## src/rtl/key_event_scheduler.sv

```systemverilog
// Turns debounced active-low key levels into SHORT/LONG/REPEAT events and serializes them
// through a round-robin arbiter into a single first-word-fall-through event FIFO.
module key_event_scheduler #(
  parameter int N_KEYS     = 4,
  parameter int KEY_W      = 2,
  parameter int LONG_CYC   = 50000000,
  parameter int REP_CYC    = 10000000,
  parameter int CNT_W      = 26,
  parameter int FIFO_DEPTH = 4
) (
  input  logic              clk,
  input  logic              reset,
  input  logic              enable,
  input  logic [N_KEYS-1:0] key_n,
  output logic              ev_valid,
  input  logic              ev_ready,
  output logic [KEY_W-1:0]  ev_key,
  output logic [1:0]        ev_type,
  output logic              ev_overflow,
  input  logic              ovf_clr
);

  localparam int PTR_W = (FIFO_DEPTH > 1) ? $clog2(FIFO_DEPTH) : 1;
  localparam logic [1:0] EV_SHORT  = 2'b01;
  localparam logic [1:0] EV_LONG   = 2'b10;
  localparam logic [1:0] EV_REPEAT = 2'b11;

  typedef enum logic [1:0] {WAIT_REL, IDLE, HOLD, LONG_ST} kst_e;

  logic [N_KEYS-1:0] k_q;
  kst_e              st_q   [N_KEYS];
  kst_e              st_d   [N_KEYS];
  logic [CNT_W-1:0]  cnt_q  [N_KEYS];
  logic [CNT_W-1:0]  cnt_d  [N_KEYS];
  logic [N_KEYS-1:0] post;
  logic [1:0]        post_type [N_KEYS];
  logic [N_KEYS-1:0] pend_q, pend_d;
  logic [1:0]        ptype_q [N_KEYS];
  logic [1:0]        ptype_d [N_KEYS];
  logic [KEY_W-1:0]  rr_q, rr_d;
  logic              grant_vld;
  logic [KEY_W-1:0]  grant_idx;
  logic              drop;
  logic              ovf_q, ovf_d;
  logic [KEY_W-1:0]  mem_key_q  [FIFO_DEPTH];
  logic [1:0]        mem_type_q [FIFO_DEPTH];
  logic [PTR_W-1:0]  wr_q, rd_q;
  logic [PTR_W:0]    fcnt_q;
  logic              pop, full;

  function automatic logic [KEY_W-1:0] rr_idx(input logic [KEY_W-1:0] base, input int k);
    int j;
    j = int'(base) + k;
    if (j >= N_KEYS) j = j - N_KEYS;
    return KEY_W'(j);
  endfunction

  always_comb begin
    for (int i = 0; i < N_KEYS; i++) begin
      st_d[i]      = st_q[i];
      cnt_d[i]     = cnt_q[i];
      post[i]      = 1'b0;
      post_type[i] = 2'b00;
      if (!enable) begin
        st_d[i]  = WAIT_REL;
        cnt_d[i] = '0;
      end else begin
        case (st_q[i])
          WAIT_REL: if (k_q[i]) st_d[i] = IDLE;
          IDLE: begin
            if (!k_q[i]) begin
              st_d[i]  = HOLD;
              cnt_d[i] = '0;
            end
          end
          HOLD: begin
            cnt_d[i] = cnt_q[i] + CNT_W'(1);
            // release takes priority over reaching the long threshold
            if (k_q[i]) begin
              post[i]      = 1'b1;
              post_type[i] = EV_SHORT;
              st_d[i]      = IDLE;
            end else if (cnt_q[i] == CNT_W'(LONG_CYC - 1)) begin
              post[i]      = 1'b1;
              post_type[i] = EV_LONG;
              st_d[i]      = LONG_ST;
              cnt_d[i]     = '0;
            end
          end
          default: begin
            cnt_d[i] = cnt_q[i] + CNT_W'(1);
            if (k_q[i]) begin
              st_d[i] = IDLE;
            end else if (cnt_q[i] == CNT_W'(REP_CYC - 1)) begin
              post[i]      = 1'b1;
              post_type[i] = EV_REPEAT;
              cnt_d[i]     = '0;
            end
          end
        endcase
      end
    end
  end

  assign pop  = ev_valid & ev_ready;
  assign full = (fcnt_q == (PTR_W + 1)'(FIFO_DEPTH));

  always_comb begin
    grant_vld = 1'b0;
    grant_idx = '0;
    if (enable && (!full || pop)) begin
      for (int k = 0; k < N_KEYS; k++) begin
        if (!grant_vld && pend_q[rr_idx(rr_q, k)]) begin
          grant_vld = 1'b1;
          grant_idx = rr_idx(rr_q, k);
        end
      end
    end
    rr_d = rr_q;
    if (grant_vld) rr_d = rr_idx(grant_idx, 1);
  end

  always_comb begin
    drop  = 1'b0;
    ovf_d = ovf_q;
    for (int i = 0; i < N_KEYS; i++) begin
      pend_d[i]  = pend_q[i];
      ptype_d[i] = ptype_q[i];
      if (!enable) begin
        pend_d[i] = 1'b0;
      end else begin
        if (grant_vld && (grant_idx == KEY_W'(i))) pend_d[i] = 1'b0;
        if (post[i]) begin
          if (pend_d[i]) begin
            drop = 1'b1;
          end else begin
            pend_d[i]  = 1'b1;
            ptype_d[i] = post_type[i];
          end
        end
      end
    end
    if (ovf_clr) ovf_d = 1'b0;
    if (drop)    ovf_d = 1'b1;
  end

  // Stage: input sample, pending types and FIFO storage (data, no reset)
  always_ff @(posedge clk) begin
    k_q <= key_n;
    for (int i = 0; i < N_KEYS; i++) ptype_q[i] <= ptype_d[i];
    if (grant_vld) begin
      mem_key_q[wr_q]  <= grant_idx;
      mem_type_q[wr_q] <= ptype_q[grant_idx];
    end
  end

  // Stage: key FSMs, pending flags, arbiter and FIFO control
  always_ff @(posedge clk) begin
    if (reset) begin
      for (int i = 0; i < N_KEYS; i++) begin
        st_q[i]  <= WAIT_REL;
        cnt_q[i] <= '0;
      end
      pend_q <= '0;
      rr_q   <= '0;
      ovf_q  <= 1'b0;
      wr_q   <= '0;
      rd_q   <= '0;
      fcnt_q <= '0;
    end else begin
      for (int i = 0; i < N_KEYS; i++) begin
        st_q[i]  <= st_d[i];
        cnt_q[i] <= cnt_d[i];
      end
      pend_q <= pend_d;
      rr_q   <= rr_d;
      ovf_q  <= ovf_d;
      wr_q   <= wr_q + PTR_W'(grant_vld);
      rd_q   <= rd_q + PTR_W'(pop);
      fcnt_q <= fcnt_q + {{PTR_W{1'b0}}, grant_vld} - {{PTR_W{1'b0}}, pop};
    end
  end

  assign ev_valid    = (fcnt_q != '0);
  assign ev_key      = ev_valid ? mem_key_q[rd_q]  : '0;
  assign ev_type     = ev_valid ? mem_type_q[rd_q] : 2'b00;
  assign ev_overflow = ovf_q;

endmodule
```

## config.mk

```make
export PLATFORM = ihp-sg13g2
export DESIGN_NAME = key_event_scheduler
export DESIGN_NICKNAME = d
export VERILOG_FILES = /design/src/rtl/key_event_scheduler.sv
export SDC_FILE = /design/constraint.sdc
export NUM_CORES = 1
export LEC_CHECK = 0
export BUFFER_PORTS_ARGS = -buffer_cell sg13g2_buf_2
export CORE_ASPECT_RATIO = 0.8
export CORE_MARGIN = 24
export CORE_UTILIZATION = 50
export CTS_CLUSTER_DIAMETER = 100
export DETAILED_ROUTE_END_ITERATION = 8
export PLACE_DENSITY = 0.78
export SETUP_SLACK_MARGIN = 0.1
export SLEW_MARGIN = 10
export SYNTH_ARGS = -nofsm -noshare
export SYNTH_HDL_FRONTEND = slang
export SYNTH_SLANG_ARGS = --single-unit
export TNS_END_PERCENT = 1
```

## constraint.sdc

```tcl
create_clock -name clk -period 2 [get_ports clk]
set_clock_uncertainty 0.1 [all_clocks]
set_input_delay 0.2 -clock clk [delete_from_list [all_inputs] [get_ports clk]]
set_output_delay 0.2 -clock clk [all_outputs]
set_load 0.01 [all_outputs]
```

* Word-level counts from Yosys, hierarchy flattened *
Memories as Yosys holds them, arrays and structs flattened. A register that Yosys moved wholly into a read port is not among the register bits.
Cells that the tools add are included.

operators by class
  shifts and indexed selects = 0
  div/mod/pow operators = 0
  magnitude comparators = 9
  bitwise operators = 10
  multipliers = 0
  muxes and demuxes = 181
  eq/ne operators = 32
  reduce and logical (&&, ||, !) cells = 29
  add/subtract/negate cells = 17

operator list
  operator                                                    count
  two-way mux 26 bit                                          28
  case mux 26 bit (3 select lines)                            4
  two-way mux 2 bit                                           70
  adder 26 x 1 -> 26 bit, second input constant               4
  equality test 26 x 24 -> 1 bit, second input constant       4
  equality test 26 bit, second input constant                 4
  two-way mux 1 bit                                           63
  case mux 2 bit (2 select lines)                             8
  equality test 2 bit, second input constant                  6
  >= comparator 3 bit, second input constant                  4
  less-than comparator 2 x 3 -> 1 bit, second input constant  4
  != test 3 bit, second input constant                        4
  AND reduction 3 bit                                         4
  equality test 2 x 1 -> 1 bit, second input constant         5
  zero test 2 bit                                             5
  OR reduction 2 bit                                          5
  subtractor 2 x 1 -> 2 bit, second input constant            5
  binary-select mux 1 bit (select 2 bit)                      4
  logical AND 1 bit                                           8
  != test 2 bit, second input constant                        4
  bitwise OR 1 bit                                            8
  case mux 1 bit (2 select lines)                             4
  adder 2 x 1 -> 3 bit, second input constant                 2
  adder 2 x 2 -> 3 bit, second input constant                 2
  12 further kinds                                            19

word-level totals
  word-level logic and storage cells = 290
  bits in registers = 18
  bits in writable memories = 136
  bits in latches = 0
  output and inout port bits = 6
  bits in read-only memories = 0
  memories kept = 5

memory list
  memory      words  bits a word  rd ports  clocked after Yosys merged registers in  wr ports  RTL line  text
  cnt_q       4      26           4         0                                        4         33        logic [CNT_W-1:0] cnt_q [N_KEYS];
  mem_key_q   4      2            1         1                                        1         45        logic [KEY_W-1:0] mem_key_q [FIFO_DEPTH];
  mem_type_q  4      2            1         1                                        1         46        logic [1:0] mem_type_q [FIFO_DEPTH];
  ptype_q     4      2            1         0                                        4         38        logic [1:0] ptype_q [N_KEYS];
  st_q        4      2            4         0                                        4         31        kst_e st_q [N_KEYS];

* Longest topological paths before layout *
Gate-level depths: netlist of the first run.

  word-level depth = 38
  gate-level depth with buffers = 10

* Worst setup path before layout of the first run *
OpenSTA, ideal clock, no wires.

  path type = reg2reg
  from = mem cnt_q[1][3]
  to = mem cnt_q[1][25]
  required time = 1.774 ns
  setup time = 0.126 ns
  setup slack = 0.449 ns
  arrival = 1.325 ns
  cell stages (with the launch flop) = 11
  buffers on the path = 3
  cells stage by stage = dfrbpq_1 > nand4_1 > or2_2 > buf_2 > nor4_2 > a21o_1 > buf_2 > buf_4 > a21oi_1 > o21ai_1 > a21oi_1

RTL lines
  element          RTL line
  start, declared  33

==> impl_metrics.json, run 1 <==
{
  "viasPerCell": 6.008,
  "end_kind": "flip-flop",
  "critPathBufInv": 1,
  "drt_iter0_markers": 347,
  "crit_path_frequent_cell": "a21oi_1",
  "setup_violations": 0,
  "regArea_sq_um": 7544,
  "setup-tns-final_ns": 0,
  "grt_max_degree": 17,
  "synthTopCellsByArea": "dfrbpq_1, nor2_1, nand2_1",
  "io_pins": 15,
  "vias": 7276,
  "drtAntennaViolNets": 0,
  "slowest_stage": "a21o_1",
  "period_needed_ns": 1.777,
  "yosys_warnings": 1,
  "htreeDepth": 5,
  "syn_inst": 1031,
  "syn_area_sq_um": 16150,
  "antenna_found_initial": 0,
  "die_area_sq_um": 51970,
  "cts_num_sinks": 154,
  "multiInputGateArea_sq_um": 7599,
  "cap_violations": 0,
  "numCtsBuffers": 49,
  "startpoint_type": "flip-flop",
  "clock-root-buffer": "buf_8",
  "worstMarginPinSlew_ns": 0.4129,
  "drcViolationCount": 0,
  "hold_path.startpoint": "enable",
  "holdPathEnd": "ptype_q[0][0]",
  "drv_slew": 0,
  "start_util_pct": 51.94,
  "rows": 41,
  "track_usage_pct": 6.909,
  "diodes": 0,
  "critical_path.cell_chain": "nand4_1 -> or2_2 -> nor4_2 -> a21o_1 -> buf_1 -> a21oi_1 -> o21ai_1 -> a21oi_1",
  "ys_ff_latch": 154,
  "hold_viol_final": 0,
  "overflow": 0,
  "core_sq_um": 31100,
  "nNetsFinal": 1216,
  "peakVddDrop_mv": 8.730,
  "synth_top_area_share_pct": 46.72,
  "wl_per_cell_um": 22.02,
  "ys_seq_area_share_pct": 46.72,
  "setup_slack_ns": 0.2227,
  "relSlewSlack_pct": 83.53,
  "worstPathArrival_ns": 1.92,
  "fp.dieH_um": 208.8,
  "dp_slack_ns": 0.2020,
  "post-route-period-util_pct": 88.87,
  "fanout_violations": 1,
  "power_density_nw_per_um2": 421.5,
  "fillers": 1643,
  "tritoncts": "built",
  "worstSkewPairLatency_ns": 0.37,
  "synth_commonest_cells": "dfrbpq_1, nor2_1, nand2_1, buf_1, a21oi_1",
  "synth.distinct_cells": 37,
  "critPathRequiredTime_ns": 2.14,
  "gp_congestion": 0.4622,
  "hold_depth": 3,
  "io_buffers": 14,
  "clockBufferDepth": 3,
  "violations": "max-fanout violations",
  "synthFlopType": "dfrbpq_1",
  "drive_gt1_share_pct": 6.193,
  "path_class": "reg2reg",
  "clk_pin_slew_ns": 0.03,
  "status": "complete, but fails checks",
  "drt_pre_antenna_iters": 4,
  "die_w_um": 248.9,
  "grt_pass1_wl_um": 43620,
  "syn_avg_cell_area_sq_um": 15.66,
  "r2r-end": "cnt_q[1][22]",
  "reg2reg_depth": 8,
  "yosysTopAreaCell": "dfrbpq_1",
  "rr_startpoint": "cnt_q[1][3]",
  "grt_pass1_vias": 7400,
  "slowest_delay_ns": 0.24,
  "path_max_fanout": 8,
  "hold_path.class": "in2reg",
  "detail_route.wirelength_um": 26660,
  "layout.cells.non_filler": 1211,
  "rsz0062_at_grt": "false",
  "p_leak_nw": 868.9,
  "dp_hpwl_um": 19760,
  "fin_util_pct": 59.67,
  "clock.fmax_mhz": 562.6,
  "synth_most_common_cell": "dfrbpq_1",
  "crit_family": "simple AND/OR/NAND/NOR gates",
  "n_tap_cell": 0,
  "r2r_slack_ns": 0.22,
  "cts_setup_buffers": 0,
  "dp_cells": 1149,
  "area_delta_synth_final_pct": 14.89,
  "hold_ws_ns": 0.01860
}
-- worst register-to-register path: stages, from the launching register on --
cell      delay [ns]
dfrbpq_1        0.21
nand4_1         0.22
or2_2           0.23
nor4_2          0.23
a21o_1          0.24
buf_1           0.19
a21oi_1         0.07
o21ai_1         0.10
a21oi_1         0.08
-- how the worst max path moves through the flow --
stage | start | to | slack [ns] | cells past startpoint
CTS | cnt_q[2][4] | cnt_q[2][13] | 0.17 | 8
finish | cnt_q[1][3] | cnt_q[1][22] | 0.22 | 8
global route | cnt_q[1][3] | cnt_q[1][22] | 0.10 | 8
floorplan | cnt_q[1][3] | cnt_q[1][25] | 0.45 | 10
global placement | cnt_q[2][4] | cnt_q[2][13] | 0.28 | 8
detailed placement | cnt_q[2][4] | cnt_q[2][13] | 0.20 | 8
-- cell type report --
cell class / count / share of cell area, %
Clock inverter: 6 / 0.1760
Clock buffer: 49 / 8.107
Sequential cell: 154 / 40.66
Tie cell: 154 / 6.024
Inverter: 40 / 1.173
Multi-Input combinational cell: 746 / 40.95
Timing Repair Buffer: 62 / 2.904
-- per-layer routing --
metal,vias to the layer above,wire length [um],global-route usage [%]
Metal4,2,630,0.07667
Metal1,3873,-,-
Metal3,152,12280,11.66
Metal2,3249,13740,16.43
Metal5,-,14,0
-- cell families after synthesis --
family,share of synthesized area (%)
AOI/OAI and AO/OA,9.299
xor gates and xnor gates,5.932
buffers and inverters,6.224
DFF,46.72
muxes,3.528
other,0.04494
and+or+nand+nor,28.26
-- per-stage QoR --
step	cell area, sq um	total power [mW]
6_report	18550	7.821
5_1_grt	18550	8.028
4_1_cts	18550	7.858
3_5_place_dp	16900	4.412
3_3_place_gp	16900	4.408
2_1_floorplan	17260	4.370
-- placed cells by master, fill, tap and decap left out, types with 40 or more instances in the layout --
cell type,n
o21ai_1,56
nand3_1,45
nand2_1,78
buf_1,41
dfrbpq_1,154
nor2_1,138
a21oi_1,58
nand4_1,40
tiehi,154
inv_1,46
-- timing repair --
item | in CTS | in global routing
endpoints found under the setup margin | 0 | 3
endpoints found under the hold margin | 8 | 0
hold buffers | 7 | 0
gates resized for setup | 0 | 1
-- power breakdown --
part | internal [mW] | switching, mW
sequential | 4.20 | 0.0172
combinational | 0.0520 | 0.118
clock | 2.38 | 1.05
-- flip-flops by register name, indices dropped and copies added (netlist names) --
signal / count
cnt_q: 104
rd_q: 2
fcnt_q: 3
pend_q: 4
mem_type_q: 8
k_q: 4
st_q: 8
mem_key_q: 8
rr_q: 2
ptype_q: 8
ev_overflow: 1
wr_q: 2
(Power assumes the default switching activity.)
==> inputs of run 2 (changes only) <==
--- a/config.mk
+++ b/config.mk
@@ -5,6 +5,7 @@
 export SDC_FILE = /design/constraint.sdc
 export NUM_CORES = 1
 export LEC_CHECK = 0
+export ABC_AREA = 1
 export BUFFER_PORTS_ARGS = -buffer_cell sg13g2_buf_2
 export CORE_ASPECT_RATIO = 0.8
 export CORE_MARGIN = 24
==> impl_metrics.json, run 2 <==
{
  "track_usage_pct": 7.147,
  "synth.distinct_cells": 28,
  "status": "complete, but fails checks",
  "synthTopCellsByArea": "dfrbpq_1, nor2_1, nand2_1",
  "worstMarginPinSlew_ns": 0.4212,
  "fanout_violations": 1,
  "clock.fmax_mhz": 560.3,
  "clockBufferDepth": 3,
  "drt_pre_antenna_iters": 5,
  "drt_iter0_markers": 376,
  "worstSkewPairLatency_ns": 0.37,
  "placed_cell_area_sq_um": 17160,
  "rr_startpoint": "cnt_q[3][0]",
  "synthFlopType": "dfrbpq_1",
  "final_common_cell": "nor2_1",
  "viasPerCell": 5.602,
  "regArea_sq_um": 7544,
  "syn_area_sq_um": 15910,
  "area_delta_synth_final_pct": 18.34,
  "ys_ff_latch": 154,
  "fp.dieH_um": 207.5,
  "detail_route.wirelength_um": 27390,
  "nNetsFinal": 1417,
  "relSlewSlack_pct": 83.20,
  "syn_avg_cell_area_sq_um": 13.53,
  "hold_path.startpoint": "ovf_clr",
  "p_leak_nw": 833.4,
  "clk_pin_slew_ns": 0.02,
  "power_density_nw_per_um2": 449.7,
  "worstPathArrival_ns": 1.92,
  "antenna_found_initial": 0,
  "most-common-layout-cells": "nor2_1, inv_1, nand2_1",
  "hold_ws_ns": 0.1095,
  "io_buffers": 14,
  "die_area_sq_um": 51350,
  "fillers": 1644,
  "path_class": "reg2reg",
  "io_pins": 15,
  "cts_num_sinks": 154,
  "ys_seq_area_share_pct": 47.43,
  "regMostFlops": "cnt_q",
  "numCtsBuffers": 49,
  "htreeDepth": 5,
  "wl_metal2_um": 14030,
  "grt_pass1_vias": 7991,
  "overflow": 0,
  "worstSetupStartpoint": "cnt_q[3][0]",
  "wl_per_cell_um": 19.40,
  "yosysTopAreaCell": "dfrbpq_1",
  "synth_most_common_cell": "nor2_1",
  "wl_metal4_um": 868,
  "core_sq_um": 30870,
  "rows": 41,
  "peakVddDrop_mv": 8.465,
  "grt_max_degree": 17,
  "startpoint_type": "flip-flop",
  "drv_slew": 0,
  "path_max_fanout": 5,
  "largest_reg_flops": 104,
  "critPathRequiredTime_ns": 2.14,
  "finalInstanceArea_sq_um": 18820,
  "n_tap_cell": 0,
  "hold_viol_final": 0,
  "syn_inst": 1176,
  "setup_violations": 0,
  "multiInputGateArea_sq_um": 7192,
  "drive_gt1_share_pct": 7.011,
  "drcViolationCount": 0,
  "vias": 7910,
  "gp_congestion": 0.5050,
  "die_w_um": 247.4,
  "dp_cells": 1348,
  "cap_violations": 0,
  "grt_pass1_wl_um": 45300,
  "post-route-period-util_pct": 89.24,
  "clock-root-buffer": "buf_8",
  "yosys_warnings": 1,
  "dr_wl_metal3_um": 12410,
  "synth_top_area_share_pct": 47.43,
  "layout.cells.non_filler": 1412,
  "tritoncts": "built",
  "dp_hpwl_um": 20680,
  "diodes": 0,
  "drtAntennaViolNets": 0,
  "rsz0062_at_grt": "true",
  "violations": "max-fanout violations",
  "end_kind": "flip-flop",
  "setup-tns-final_ns": 0,
  "synth_commonest_cells": "nor2_1, nand2_1, inv_1, dfrbpq_1, nor3_1",
  "start_util_pct": 51.53,
  "hold_path.class": "in2reg",
  "period_needed_ns": 1.785
}
[run 2: changes by cell type in the layout (fill, tap and decap cells not counted), sizes merged, moves of 12 or more]
| cell | change |
|---|---|
| nor4 | -16 |
| and2 | -18 |
| nor3 | +66 |
| xor2 | -23 |
| nand2 | +88 |
| nand3 | +19 |
| mux2 | -23 |
| inv | +122 |
| a21oi | +27 |
| nand3b | -12 |
| xnor2 | -28 |
| nand4 | -13 |
| nor2 | +76 |
[run 2: routing by layer]
layer,vias up,share of wire [%],global-route usage (%)
Metal3,176,45,12.28
Metal5,-,0.30,0
Metal2,3428,51,16.72
Metal1,4294,-,-
Metal4,12,3.2,0.07720
[run 2: critical path, stage by stage, from the launching register on]
cell,delay (ns)
dfrbpq_1,0.20
nand2_1,0.09
nor3_2,0.12
nand4_1,0.20
nor2_2,0.15
nand4_1,0.19
buf_2,0.13
nor2_1,0.08
nand3_1,0.13
o21ai_1,0.15
nand2_1,0.07
nor2_1,0.05
[run 2: repair_timing]
action | in CTS | in global routing
setup buffers | 0 | 3
hold buffers | 6 | 0
hold endpoints to repair | 7 | 0
endpoints found under the setup margin | 0 | 29
resized for setup | 0 | 1
[run 2: report_power, final]
part	switching (mW)	internal, mW
Sequential	0.0659	4.38
Combinational	0.371	0.235
Clock	1.04	2.38
[run 2: path summary, 6_finish.rpt]
check | to | slack, ns | cells after the start
min | ev_overflow | 0.11 | 5
min reg2reg | st_q[1][1] | 0.18 | 1
max | cnt_q[3][19] | 0.22 | 11
max reg2reg | cnt_q[3][19] | 0.22 | 11
[run 2: area by class of cell]
class,count,share of cell area (%)
clock buffers,49,7.990
clock inverters,6,0.1735
inverters,162,4.704
multi-input cells,824,38.21
flip-flops and latches,154,40.08
tie cells,154,5.937
repair buffers,63,2.911
[run 2: cell families after synthesis]
family                    after synthesis  synth area share [%]
and+or+nand+nor                       651                 34.27
xor gates and xnor gates               15                 1.369
buffers and inverters                 197                 7.312
DFF                                   154                 47.43
AOI/OAI and AO/OA                     158                 9.580
other                                   1               0.04563
[run 2: through the flow]
step	worst slack [ns]	utilization [%]	power (mW)
floorplan	0.4766	-	4.897
global placement	0.1682	55.60	5.059
detailed placement	0.1270	55.60	5.071
CTS	0.1064	60.89	8.504
global route	0.01227	60.98	8.747
finish	0.2152	60.98	8.466
